$ cat config.mk
export PLATFORM = asap7
export DESIGN_NAME = muldiv_unit
export DESIGN_NICKNAME = d
export VERILOG_FILES = /design/src/rtl/muldiv_pkg.sv /design/src/rtl/muldiv_signfix.sv /design/src/rtl/muldiv_unit.sv
export SDC_FILE = /design/constraint.sdc
export NUM_CORES = 1
export LEC_CHECK = 0
export BUFFER_PORTS_ARGS = -buffer_cell BUFx2_ASAP7_75t_R
export CAP_MARGIN = 20
export CORE_UTILIZATION = 30
export CORNER = BC
export DETAILED_ROUTE_END_ITERATION = 6
export PLACE_DENSITY = 0.53
export SLEW_MARGIN = 20
export SYNTH_ARGS = -nofsm -noshare
export SYNTH_HDL_FRONTEND = slang
export SYNTH_SLANG_ARGS = --single-unit
$ cat constraint.sdc
# times in ps, capacitances in fF
create_clock -name clock -period 550 [get_ports clock]
set_clock_uncertainty 15 [all_clocks]
set_input_delay 27.5 -clock clock [delete_from_list [all_inputs] [get_ports clock]]
set_output_delay 27.5 -clock clock [all_outputs]
set_load 2 [all_outputs]
$ cat src/rtl/muldiv_pkg.sv
// Shared definitions for the iterative multiply/divide unit: op encodings,
// FSM states, the divide-by-zero quotient and small op-decoding helpers.
package muldiv_pkg;

  // Widest datapath the shared constants are sized for; users slice down.
  localparam int unsigned MAX_WIDTH = 64;

  typedef enum logic [1:0] {
    OP_MULT  = 2'b00,
    OP_MULTU = 2'b01,
    OP_DIV   = 2'b10,
    OP_DIVU  = 2'b11
  } op_e;

  typedef enum logic [1:0] {
    IDLE  = 2'b00,
    CALC  = 2'b01,
    FIXUP = 2'b10
  } state_e;

  // Quotient reported for a zero divisor (all ones at any width).
  localparam logic [MAX_WIDTH-1:0] DIV0_QUOTIENT = '1;

  function automatic logic op_is_signed(input op_e o);
    return (o == OP_MULT) || (o == OP_DIV);
  endfunction

  function automatic logic op_is_div(input op_e o);
    return (o == OP_DIV) || (o == OP_DIVU);
  endfunction

endpackage

$ cat src/rtl/muldiv_signfix.sv
// Combinational sign handling shared by multiply and divide: operand
// magnitudes on entry, conditional negation of product, quotient and
// remainder on exit.
module muldiv_signfix
  import muldiv_pkg::*;
#(
  parameter int WIDTH = 32
) (
  input  logic               is_signed,
  input  logic [WIDTH-1:0]   operand_a,
  input  logic [WIDTH-1:0]   operand_b,
  output logic [WIDTH-1:0]   abs_a,
  output logic [WIDTH-1:0]   abs_b,
  output logic               neg_a,
  output logic               neg_b,
  input  logic [2*WIDTH-1:0] product,
  input  logic               neg_product,
  input  logic [WIDTH-1:0]   quotient,
  input  logic               neg_quotient,
  input  logic [WIDTH-1:0]   remainder,
  input  logic               neg_remainder,
  output logic [2*WIDTH-1:0] product_fixed,
  output logic [WIDTH-1:0]   quotient_fixed,
  output logic [WIDTH-1:0]   remainder_fixed
);

  // Magnitudes of the incoming operands and sign-corrected results.
  always_comb begin
    // NOTE: every output is assigned on every path, so no latch can be inferred.
    neg_a           = is_signed & operand_a[WIDTH-1];
    neg_b           = is_signed & operand_b[WIDTH-1];
    abs_a           = neg_a ? -operand_a : operand_a;
    abs_b           = neg_b ? -operand_b : operand_b;
    product_fixed   = neg_product   ? -product   : product;
    quotient_fixed  = neg_quotient  ? -quotient  : quotient;
    remainder_fixed = neg_remainder ? -remainder : remainder;
  end

endmodule

$ cat src/rtl/muldiv_unit.sv
// Iterative multiply/divide execute unit producing the HI/LO registers.
// MULT/MULTU use shift-add, DIV/DIVU restoring division, one bit per clock.
// Build option MULDIV_FAST_MULT_EN: multiplies use a single combinational
// multiplier and skip the CALC state; divides are unchanged.
module muldiv_unit
  import muldiv_pkg::*;
#(
  parameter int WIDTH = 32,
  parameter int CNT_W = 6
) (
  input  logic             clock,
  input  logic             reset_n,
  input  logic             start,
  input  logic [1:0]       op,
  input  logic [WIDTH-1:0] operand_a,
  input  logic [WIDTH-1:0] operand_b,
  input  logic             flush,
  input  logic             mthi,
  input  logic             mtlo,
  input  logic [WIDTH-1:0] wdata,
  output logic             busy,
  output logic             done,
  output logic [WIDTH-1:0] hi,
  output logic [WIDTH-1:0] lo
);

  state_e               state;
  logic                 is_div_r;
  logic                 div0_r;
  logic                 neg_res_r;
  logic                 neg_rem_r;
  logic [WIDTH-1:0]     operand_r;   // multiplicand (mult) or divisor (div)
  logic [WIDTH-1:0]     raw_a_r;     // unmodified dividend for divide-by-zero
  logic [2*WIDTH-1:0]   acc_r;
  logic [CNT_W-1:0]     counter_r;
  logic [WIDTH-1:0]     hi_r;
  logic [WIDTH-1:0]     lo_r;
  logic                 done_r;

  op_e                  op_in;
  logic                 start_is_div;
  logic                 start_is_signed;
  logic [WIDTH-1:0]     abs_a;
  logic [WIDTH-1:0]     abs_b;
  logic                 neg_a;
  logic                 neg_b;
  logic [2*WIDTH-1:0]   product_fixed;
  logic [WIDTH-1:0]     quotient_fixed;
  logic [WIDTH-1:0]     remainder_fixed;

  logic [WIDTH:0]       mul_sum;
  logic [WIDTH:0]       div_trial;
  logic [WIDTH:0]       div_diff;
  logic                 div_ge;
  logic [WIDTH-1:0]     div_rem;
  logic [2*WIDTH-1:0]   acc_next;

  assign op_in           = op_e'(op);
  assign start_is_div    = op_is_div(op_in);
  assign start_is_signed = op_is_signed(op_in);

  assign busy = (state != IDLE);
  assign done = done_r;
  assign hi   = hi_r;
  assign lo   = lo_r;

  // Entry uses the live operands; exit uses the accumulator halves
  // (quotient in the low half, remainder in the high half for divides).
  muldiv_signfix #(.WIDTH(WIDTH)) u_signfix (
    .is_signed       (start_is_signed),
    .operand_a       (operand_a),
    .operand_b       (operand_b),
    .abs_a           (abs_a),
    .abs_b           (abs_b),
    .neg_a           (neg_a),
    .neg_b           (neg_b),
    .product         (acc_r),
    .neg_product     (neg_res_r),
    .quotient        (acc_r[WIDTH-1:0]),
    .neg_quotient    (neg_res_r),
    .remainder       (acc_r[2*WIDTH-1:WIDTH]),
    .neg_remainder   (neg_rem_r),
    .product_fixed   (product_fixed),
    .quotient_fixed  (quotient_fixed),
    .remainder_fixed (remainder_fixed)
  );

  // One iteration step: shift-add for multiply, restoring subtract for divide.
  always_comb begin
    mul_sum   = {1'b0, acc_r[2*WIDTH-1:WIDTH]}
              + {1'b0, (acc_r[0] ? operand_r : {WIDTH{1'b0}})};
    div_trial = acc_r[2*WIDTH-1:WIDTH-1];
    div_diff  = div_trial - {1'b0, operand_r};
    div_ge    = ~div_diff[WIDTH];
    div_rem   = div_ge ? div_diff[WIDTH-1:0] : div_trial[WIDTH-1:0];
    if (is_div_r) begin
      acc_next = {div_rem, acc_r[WIDTH-2:0], div_ge};
    end else begin
      acc_next = {mul_sum, acc_r[WIDTH-1:1]};
    end
  end

  // Control FSM with the datapath registers and the HI/LO architectural state.
  always_ff @(posedge clock or negedge reset_n) begin
    if (!reset_n) begin
      state     <= IDLE;
      is_div_r  <= 1'b0;
      div0_r    <= 1'b0;
      neg_res_r <= 1'b0;
      neg_rem_r <= 1'b0;
      operand_r <= '0;
      raw_a_r   <= '0;
      acc_r     <= '0;
      counter_r <= '0;
      hi_r      <= '0;
      lo_r      <= '0;
      done_r    <= 1'b0;
    end else begin
      // NOTE: non-blocking assignments so every register samples pre-edge values.
      done_r <= 1'b0;
      case (state)
        IDLE: begin
          if (mthi) hi_r <= wdata;
          if (mtlo) lo_r <= wdata;
          if (start && !flush) begin
            is_div_r  <= start_is_div;
            div0_r    <= start_is_div && (operand_b == '0);
            neg_res_r <= neg_a ^ neg_b;
            neg_rem_r <= neg_a;
            raw_a_r   <= operand_a;
            counter_r <= '0;
            if (start_is_div) begin
              acc_r     <= {{WIDTH{1'b0}}, abs_a};
              operand_r <= abs_b;
              state     <= CALC;
            end else begin
`ifdef MULDIV_FAST_MULT_EN
              acc_r     <= {{WIDTH{1'b0}}, abs_a} * {{WIDTH{1'b0}}, abs_b};
              operand_r <= abs_a;
              state     <= FIXUP;
`else
              acc_r     <= {{WIDTH{1'b0}}, abs_b};
              operand_r <= abs_a;
              state     <= CALC;
`endif
            end
          end
        end
        CALC: begin
          if (flush) begin
            state <= IDLE;
          end else begin
            acc_r     <= acc_next;
            counter_r <= counter_r + CNT_W'(1);
            if (counter_r == CNT_W'(WIDTH - 1)) state <= FIXUP;
          end
        end
        FIXUP: begin
          state <= IDLE;
          if (!flush) begin
            done_r <= 1'b1;
            if (!is_div_r) begin
              hi_r <= product_fixed[2*WIDTH-1:WIDTH];
              lo_r <= product_fixed[WIDTH-1:0];
            end else if (div0_r) begin
              hi_r <= raw_a_r;
              lo_r <= DIV0_QUOTIENT[WIDTH-1:0];
            end else begin
              hi_r <= remainder_fixed;
              lo_r <= quotient_fixed;
            end
          end
        end
        default: state <= IDLE;
      endcase
    end
  end

endmodule

==> results of run 1 <==
[per-stage QoR]
stage | power (mW) | hold slack [ps] | setup WS [ps] | area, um2 | util, %
2_1_floorplan | 3.34 | -4.40 | 47.2 | 314 | -
3_3_place_gp | 3.70 | 23.1 | 130 | 323 | 32.2
3_5_place_dp | 3.71 | 23.4 | 126 | 323 | 32.2
4_1_cts | 4.25 | 0.0111 | 122 | 346 | 34.4
5_1_grt | 4.40 | 1.39 | 109 | 346 | 34.5
6_report | 4.29 | 1.52 | 107 | 346 | 34.5
[registers in the layout (all words and copies together), names as in the netlist, 2 cells and up]
name,count
acc_r,64
hi,32
lo,32
operand_r,32
raw_a_r,32
counter_r,6
state,2
[routing by layer]
| layer | routed length, um | global-route usage (%) | up-vias | share of wire (%) |
|---|---|---|---|---|
| M1 | - | - | 9332 | - |
| M2 | 4270 | 26.5 | 15200 | 41 |
| M3 | 4700 | 19.6 | 1995 | 45 |
| M4 | 1380 | 4.22 | 122 | 13 |
| M5 | 171 | 1.16 | 0 | 1.6 |
| M6 | 0 | 0 | 0 | 0 |
| M7 | 0 | 0 | - | 0 |
[where the power goes]
group	switching (mW)	internal (mW)
combinational	1.28	1.55
sequential	0.301	0.660
clock	0.226	0.265
[final timing paths]
kind	start	cells after the start	slack, ps	to
setup / recovery	acc_r[0]	12	107	acc_r[61]
hold / removal	operand_a[23]	5	2	raw_a_r[23]
setup reg to reg	acc_r[0]	12	107	acc_r[61]
hold reg to reg	lo[28]	1	23	lo[28]
max in group asynchronous	reset_n	5	425	lo[12]
min in group asynchronous	reset_n	5	3	acc_r[43]
[cell usage in the layout (no fill, tap or decap), types with 32 or more instances in the layout]
master	synthesis	layout
AND2x2	151	151
AND3x1	83	82
AO21x1	347	347
AO221x1	56	56
AOI21x1	33	33
BUFx2	189	403
DFFASRHQNx1	205	205
INVx1	199	198
MAJx2	41	41
NAND2x1	121	121
NOR2x1	120	120
OA211x2	134	134
OA21x2	152	152
OAI21x1	39	39
OR2x2	59	59
OR3x1	91	91
TIEHIx1	1	205
XNOR2x2	233	233
XOR2x2	32	32
[worst reg2reg max path: cells and delay by family, from the launching register on]
kind	cells	stage delay [ps]
xor+xnor	2	62
compound gates	7	131
buf+inv	1	34
simple gates	2	120
flops	1	66
[cells by family (layout without fill, tap and decap cells)]
| logic type | Yosys count | after routing |
|---|---|---|
| compound gates | 846 | 846 |
| xor+xnor | 267 | 267 |
| fa+ha+maj | 43 | 43 |
| buf+inv | 404 | 668 |
| flops | 205 | 205 |
| other cells | 1 | 205 |
| simple gates | 704 | 704 |
[final cells by class]
type	count	area [um2]	share of cell area, %
clock buffers	18	5.07	1.46
clock inverters	5	0.394	0.114
inverters	201	8.84	2.55
multi-input cells	1860	203	58.7
flip-flops and latches	205	77.7	22.4
well taps	293	8.54	2.47
tie cells	205	8.97	2.59
repair buffers	444	33.7	9.72
[repair_timing]
item | in CTS | in global routing
hold buffers | 235 | 0
gates resized for setup | 0 | 0
hold endpoints to repair | 169 | 0
==> reports/qor.txt, run 1 <==
CTS Sinks: 205
Synth Cell Area: 305 um2
Setup TNS: 0 ps
Main flop type after synthesis: DFFASRHQNx1
Worst Setup Path Type: register to register
CP max stage delay: 66 ps
Minimum clock period: 443 ps
CTS Buf Count: 14
Pleak: 207 nW
Core ar.: 1000 um2
Synthesized flop and latch total: 205
Worst Setup End Kind: register
CP Buf/Inv Count: 1
Clock root buffer master: BUFx8
TritonCTS clock tree: built
Peak VDD IR: 0.00344 V
Worst slew margin: 9.02%
Synth top area cells: DFFASRHQNx1 25%, XNOR2x2 12%, AO21x1 10%, OA211x2 5.1%, OA21x2 5.1%
Top Family by Delay on Critical Path: compound AO/OA/AOI/OAI gates
Post-Route WL: 10500 um
Post-Synthesis Cells: 2470
Outcome: completed
Syn avg cell area: 0.123 um2
Clock Latency Late Sink: 68 ps
Die H: 33.9 um
Vias/cell: 8.24
Xor-xnor portion of the synthesized cell area: 14.1%
Grt ovf: 0
Simple-Gate Fraction of Synth Area: 20.8%
Buffers on Ports: 169
Part of the cycle the worst path needs: 80.6%
Postcts setup bufs: 0
CTS H-tree lvls: 1
Pre-Repair DR Iteration Count: 4
Area Growth Syn to Fin: 13.6%
Routability cong.: 0.620
Commonest cells post-synth: 347 x AO21x1, 233 x XNOR2x2, 205 x DFFASRHQNx1, 199 x INVx1, 189 x BUFx2
Remaining antenna violation count: 0
Vias post-DR: 26600
Share of the synthesized area in the top cell type: 25.5%
# placed instances: 2971
Yosys cell types: 42
Slowest stage cell, crit path: DFFASRHQNx1
Filler cells: 4916
I/O pin total: 170
Vias in the first global route: 22500
Asr flop ratio synth: 100%
Worst slew pin tran: 291 ps
Cell Chain, Critical Path: BUFx6f > NOR2x1 > XNOR2x2 > AND2x2 > AOI22x1 > OA21x2 > OA31x2 > OA22x2 > OA21x2 > OAI22x1 > XNOR2x2 > AO222x2
Register area share after synthesis: 25.5%
Die W: 33.9 um
Peak Freq: 2260 MHz
Compound-cell area share of the yosys netlist: 29.9%
Layout net count: 3037
Critical Path RT: 584 ps
Synth area leader: DFFASRHQNx1
Largest net degree at the start of global routing: 74
Tightest Hold Check Type: primary input to register
Power Dens Cells: 12400 nW/um2
Unrepaired setup endpoints after global routing: no
Adder-Cell Fraction of Synth Area: 1.90%
Share of layout cells above drive strength 1: 44.4%
1st-iter DRT viols: 772
Inserted Diodes: 0
Dpl hpwl: 7990 um
First-pass GRT wire length: 14800 um
Slew Limit Fails: 0
Combinational family with the most area after synthesis: compound AO/OA/AOI/OAI gates
Arrival time at the worst endpoint: 477 ps
Final cell count without fillers: 3231
Initial core utilization: 30.3%
GRT Overall Usage: 10.5%
Yosys warns: 1
Cell Rows: 117
Die Footprint: 1150 um2
CP Launch Type: register
Critical path fanouts, max: 71
Drt wl/cell: 3.26 um
Fin. Hold Viols: 0
Clock transition at the registers of the reported paths: 16 ps
Top-count cell post-synth: AO21x1
Setup-failing EPs final: 0
Max-cap violations: 0
DRC viols: 0
Clk buf depth: 3
Power figures use the tool's default switching activity.
==> inputs of run 2 (changes only) <==
--- a/config.mk
+++ b/config.mk
@@ -10,7 +10,7 @@
 export CORE_UTILIZATION = 30
 export CORNER = BC
 export DETAILED_ROUTE_END_ITERATION = 6
-export PLACE_DENSITY = 0.53
+export PLACE_DENSITY = 0.54
 export SLEW_MARGIN = 20
 export SYNTH_ARGS = -nofsm -noshare
 export SYNTH_HDL_FRONTEND = slang
==> constraint.sdc (replaced) <==
# times in ps, capacitances in fF
create_clock -name clock -period 400 [get_ports clock]
set_clock_uncertainty 15 [all_clocks]
set_input_delay 20 -clock clock [delete_from_list [all_inputs] [get_ports clock]]
set_output_delay 20 -clock clock [all_outputs]
set_load 2 [all_outputs]
==> run 2 against run 1 <==
The flow now finishes with violations (hold timing); fmax grew 12%; global-route usage grew 0.31 points; sequential cell count is the same; register-to-register slack lost 100 ps; hold slack lost 1.7 ps; final cell count grew 5.8%; sequential share of layout area shrank 0.95 points; setup slack lost 100 ps; critical endpoint is now acc_r[51]; largest power group unchanged.
==> reports/qor.txt, run 2 (synthesized netlist as in run 1, its figures left out) <==
Pleak: 219 nW (+5.7%)
TritonCTS clock tree: built
Peak Freq: 2520 MHz (+12%)
Most frequent cells in the layout: 507 x BUFx2, 347 x AO21x1, 233 x XNOR2x2
Final cell count without fillers: 3417 (+5.8%)
Cell Area, Placed: 331 um2 (+2.2%)
CP Buf/Inv Count: 1 (unchanged)
Clk buf depth: 3 (unchanged)
Worst slew pin tran: 195 ps (-96.3 ps)
Vias in the first global route: 23000 (+2.2%)
Post-Route WL: 10800 um (+2.4%)
Minimum clock period: 397 ps (-46.3 ps)
GRT Overall Usage: 10.8% (+0.31 points)
Critical Path RT: 445 ps (-139 ps)
Outcome: finished, violations left
Final Cell Area: 362 um2 (+4.4%)
Dpl hpwl: 8190 um (+2.5%)
Tightest Hold Check Type: primary input to register
Cell Chain, Critical Path: INVx1 > AND2x2 > FAx1 > MAJx2 > OA211x2 > OA21x2 > OR2x2 > AND5x1 > NOR3x1 > OR2x4 > AND2x2 > XNOR2x2 > AO222x2
Crit path top cell by count: AND2x2
CP max stage delay: 53 ps (-13 ps)
Failing checks: hold timing
Peak VDD IR: 0.00518 V (+51%)
Top Family by Delay on Critical Path: simple AND/OR/NAND/NOR gates
Worst slew margin: 39.1% (+30 points)
Die W: 33.9 um (unchanged)
Unrepaired setup endpoints after global routing: yes
Vias/cell: 8.07 (-2.1%)
CTS Buf Count: 15 (+1)
Part of the cycle the worst path needs: 99.2% (+19 points)
Initial core utilization: 30.3% (unchanged)
Most common cell after layout, fill and taps aside: BUFx2
First-pass GRT wire length: 15200 um (+2.8%)
Share of layout cells above drive strength 1: 47.7% (+3.3 points)
Hold_ws: -0.145 ps (-1.66 ps)
DRT M2 WL: 4510 um (+5.5%)
Largest net degree at the start of global routing: 93 (+26%)
M3 wire len: 4790 um (+1.9%)
Max reg flops: 64 (unchanged)
Slew Limit Fails: 0 (unchanged)
Drt wl/cell: 3.15 um (-3.2%)
Fin. Hold Viols: 1 (+1)
Buffers on Ports: 169 (unchanged)
FF/Latch Area: 77.7 um2 (unchanged)
Reg with most FFs: acc_r
Die Footprint: 1150 um2 (unchanged)
Worst Setup Path Type: register to register
Filler cells: 5063 (+3.0%)
Setup-failing EPs final: 0 (unchanged)
# placed instances: 3051 (+2.7%)
CTS Sinks: 205 (unchanged)
CP Launch Type: register
Inserted Diodes: 0 (unchanged)
Arrival time at the worst endpoint: 442 ps (-35 ps)
Routability cong.: 0.624 (+0.61%)
Die H: 33.9 um (unchanged)
Critical path fanouts, max: 16 (-77%)
Area of the multi-input gates: 203 um2 (about the same)
Grt ovf: 0 (unchanged)
Clock root buffer master: BUFx8
Core ar.: 1000 um2 (unchanged)
DRC viols: 0 (unchanged)
Max-cap violations: 0 (unchanged)
WHS Path Cells: 5 (unchanged)
FF-to-FF path depth: 13 (+1)
Routed wl M4: 1300 um (-5.3%)
Vias post-DR: 27600 (+3.6%)
Layout net count: 3221 (+6.1%)
Area Growth Syn to Fin: 18.6%
Slowest stage cell, crit path: DFFASRHQNx1
Worst Setup End Kind: register
Clock Latency Late Sink: 71 ps (+3 ps)
Clock transition at the registers of the reported paths: 15 ps (about the same)
Pre-Repair DR Iteration Count: 4 (unchanged)
WP depth: 13 (+1)
CTS H-tree lvls: 1 (unchanged)
Cell Rows: 117 (unchanged)
Power Dens Cells: 16900 nW/um2 (+36%)
I/O pin total: 170 (unchanged)
Remaining antenna violation count: 0 (unchanged)
1st-iter DRT viols: 735 (-4.8%)
run 2: changes by cell type in the layout (fill, tap and decap cells not counted), moves of 2 or more:
cell	before	now
BUFx3	30	108
BUFx2	403	507
INVx3	4	2
BUFx6f	8	11
BUFx10	2	0
CKINVDCx6p67	0	2
BUFx12	3	1
run 2: repair_timing:
action	in CTS	in global routing
setup buffers	0	2
setup endpoints to repair	0	8
resized for setup	0	4
hold buffers	338	0
hold endpoints to repair	218	0
run 2: report_power, final:
part           internal, mW  leakage [nW]  switching [mW]
sequential            0.906          23.4           0.255
clock                 0.356          5.48           0.338
combinational          2.27           190            1.97
total                  3.53           219            2.57
run 2: worst paths after layout:
kind,slack (ps),to,startpoint
max reg2reg,3,acc_r[51],operand_r[0]
min in group asynchronous,4,operand_r[9],reset_n
max in group asynchronous,295,lo[6],reset_n
min,-0.1,hi[13],wdata[13]
max,3,acc_r[51],operand_r[0]
min reg2reg,23,hi[28],hi[28]
run 2: layout make-up:
type | count | share of cell area [%]
multi-input combinational | 1860 | 56.2
sequential | 205 | 21.5
timing repair buffer | 627 | 13.3
tie | 205 | 2.48
inverter | 201 | 2.44
tap | 293 | 2.36
clock buffer | 18 | 1.34
clock inverter | 8 | 0.355
run 2: per-layer routing:
metal / up-vias / GRT usage, % / part of all wire [%]
M1: 9704 / - / -
M2: 15700 / 28.5 / 42
M3: 2009 / 20.0 / 44
M4: 119 / 3.34 / 12
M5: 2 / 1.24 / 1.7
M6: 0 / 0 / 0
M7: - / 0 / 0
run 2: worst min-delay path, delay by kind of cell:
kind,cells,cell delay (ps)
AO/OA/AOI/OAI,3,50
buffers and inverters,2,23
run 2: through the flow:
| stage | setup TNS (ps) | worst slack, ps | hold slack [ps] | power (mW) | util [%] |
|---|---|---|---|---|---|
| CTS | 0 | 3.34 | 0.00990 | 6.04 | 36.0 |
| finish | 0 | 3.21 | -0.145 | 6.09 | 36.0 |
| global route | -2.87 | -2.37 | 2.70 | 6.25 | 36.0 |
| floorplan | -165 | -33.1 | -11.9 | 4.62 | - |
| global placement | 0 | 16.0 | 23.4 | 5.25 | 32.9 |
| detailed placement | 0 | 12.7 | 23.2 | 5.25 | 32.9 |
==> inputs of run 3 (changes only) <==
==> constraint.sdc (replaced) <==
# times in ps, capacitances in fF
create_clock -name clock -period 330 [get_ports clock]
set_clock_uncertainty 15 [all_clocks]
set_input_delay 16.5 -clock clock [delete_from_list [all_inputs] [get_ports clock]]
set_output_delay 16.5 -clock clock [all_outputs]
set_load 2 [all_outputs]
==> run 3 against run 2 <==
The flow finishes with violations (setup timing); final cell count is 7.1% higher; cell area is 7.4% higher; critical path depth is 1 lower; global-route usage is 0.26 points higher; via count is 3.3% higher; non-clock buffer count is 243 higher; first-iteration DRC count is 1.5% higher; sequential cell count stayed put; clock power is 22% higher; hold slack better by 4.8 ps; combinational power is 45% higher; die area stayed put; largest cell class unchanged.
==> reports/qor.txt, run 3 (synthesized netlist as in run 1, its figures left out) <==
Reg with most FFs: acc_r
Placement Setup Slack: -36.2 ps (-48.9 ps)
Unrepaired setup endpoints after global routing: yes
Initial core utilization: 30.3% (unchanged)
M3 wire len: 4980 um (+4.1%)
Die H: 33.9 um (unchanged)
Routed wl M4: 1440 um (+11%)
TritonCTS clock tree: built
Vias/cell: 7.78 (-3.6%)
Peak VDD IR: 0.00656 V (+27%)
Buffers on Ports: 169 (unchanged)
Share of layout cells above drive strength 1: 52.2% (+4.4 points)
Routability cong.: 0.616 (-1.3%)
Area of the multi-input gates: 206 um2 (+1.3%)
Pleak: 248 nW (+13%)
Worst slew pin tran: 161 ps (-33.5 ps)
Worst slew margin: 49.6% (+10 points)
Pre-Repair DR Iteration Count: 7 (+3)
Filler cells: 5149 (+1.7%)
Core ar.: 1000 um2 (unchanged)
DRT M2 WL: 4420 um (-2.0%)
Critical Path RT: 373 ps (-72 ps)
Vias post-DR: 28500 (+3.3%)
Power Dens Cells: 21500 nW/um2 (+27%)
Worst Setup End Kind: register
Layout net count: 3464 (+7.5%)
FF/Latch Area: 77.7 um2 (unchanged)
Clock Latency Late Sink: 67 ps (-4 ps)
CTS Buf Count: 14 (-1)
CTS Sinks: 205 (unchanged)
Post-Route WL: 11000 um (+2.4%)
Final WS setup: -33.5 ps (-36.7 ps)
Grt ovf: 0 (unchanged)
Peak Freq: 2750 MHz (+9.2%)
Dpl hpwl: 8530 um (+4.1%)
Slew Limit Fails: 0 (unchanged)
Arrival time at the worst endpoint: 406 ps (-36 ps)
Part of the cycle the worst path needs: 110% (+11 points)
Clock root buffer master: BUFx8
Inserted Diodes: 0 (unchanged)
GRT Overall Usage: 11.1% (+0.26 points)
Area Growth Syn to Fin: 27.4%
Worst Setup Path Type: register to register
Vias in the first global route: 23800 (+3.5%)
Outcome: finished, violations left
I/O pin total: 170 (unchanged)
Max reg flops: 64 (unchanged)
Drt wl/cell: 3.02 um (-4.4%)
CTS H-tree lvls: 1 (unchanged)
Minimum clock period: 363 ps (-33.3 ps)
Largest net degree at the start of global routing: 93 (unchanged)
Critical path fanouts, max: 5 (-11)
Remaining antenna violation count: 0 (unchanged)
Clk buf depth: 3 (unchanged)
Die Footprint: 1150 um2 (unchanged)
CP Launch Type: register
Max-cap violations: 0 (unchanged)
1st-iter DRT viols: 746 (+1.5%)
Most frequent cells in the layout: 488 x BUFx2, 344 x AO21x1, 323 x BUFx3
Die W: 33.9 um (unchanged)
Failing checks: setup timing
First-pass GRT wire length: 15500 um (+2.1%)
Tot Pwr: 8.33 mW (+37%)
Tightest Hold Check Type: primary input to register
Most common cell after layout, fill and taps aside: BUFx2
Clock transition at the registers of the reported paths: 12 ps (-3 ps)
Fin. Hold Viols: 0 (-1)
Setup-failing EPs final: 47 (+47)
Cell Rows: 117 (unchanged)
DRC viols: 0 (unchanged)
==> run 3: layout make-up <==
type,instances,area share (%)
timing repair buffer,870,18.7
tap,293,2.20
clock inverter,3,0.0788
clock buffer,21,1.40
sequential,205,20.0
inverter,201,2.30
tie,205,2.31
multi-input combinational,1861,53.0
==> run 3: critical path, stage by stage (launching register included) <==
cell,delay [ps]
DFFASRHQNx1,44
OR3x1,30
FAx1,35
OA211x2,28
OR4x1,16
AOI221x1,18
OA211x2,30
OA31x2,20
OA22x2,25
OA21x2,24
OAI22x1,13
XNOR2x2,26
AO222x2,29
==> run 3: timing repair <==
item / CTS / global route
endpoints found under the hold margin: 207 / 0
setup buffers: 21 / 20
hold buffers: 316 / 0
pin swaps: 45 / 49
endpoints found under the setup margin: 48 / 60
gates resized for setup: 50 / 40
cloned: 4 / 3
==> run 3: per-layer routing <==
metal	GRT usage, %	vias to the layer above	share of wire [%]
M7	0	-	0
M6	0	0	0.0091
M5	1.23	4	1.8
M4	4.08	115	13
M3	20.9	1973	45
M2	28.1	16200	40
M1	-	10200	-
==> run 3: through the flow <==
stage                     hold slack [ps]  utilization [%]  cells  TNS [ps]  cell area (um2)
after floorplan                     -15.4                -   2674     -1226              316
after global placement               22.4             35.0   3274      -717              352
after detailed placement             22.3             35.0   3274      -734              352
after CTS                           0.143             38.3   3639      -847              385
after global routing                 1.41             38.7   3659     -1202              388
final                                4.69             38.7   3659      -871              388
==> run 3: power breakdown <==
| part | total (mW) | switching (mW) | leakage [nW] | internal [mW] |
|---|---|---|---|---|
| registers | 1.35 | 0.247 | 23.4 | 1.10 |
| clock network | 0.846 | 0.382 | 5.57 | 0.464 |
| logic | 6.14 | 2.72 | 219 | 3.41 |
==> run 3: path summary, 6_finish.rpt <==
path	startpoint	to	slack, ps	depth (start not counted)
max	acc_r[32]	acc_r[61]	-33	12
min in group asynchronous	reset_n	acc_r[60]	5	5
max in group asynchronous	reset_n	acc_r[17]	231	5
min	operand_b[19]	acc_r[19]	5	5
max reg2reg	acc_r[32]	acc_r[61]	-33	12
min reg2reg	hi[26]	hi[26]	24	1
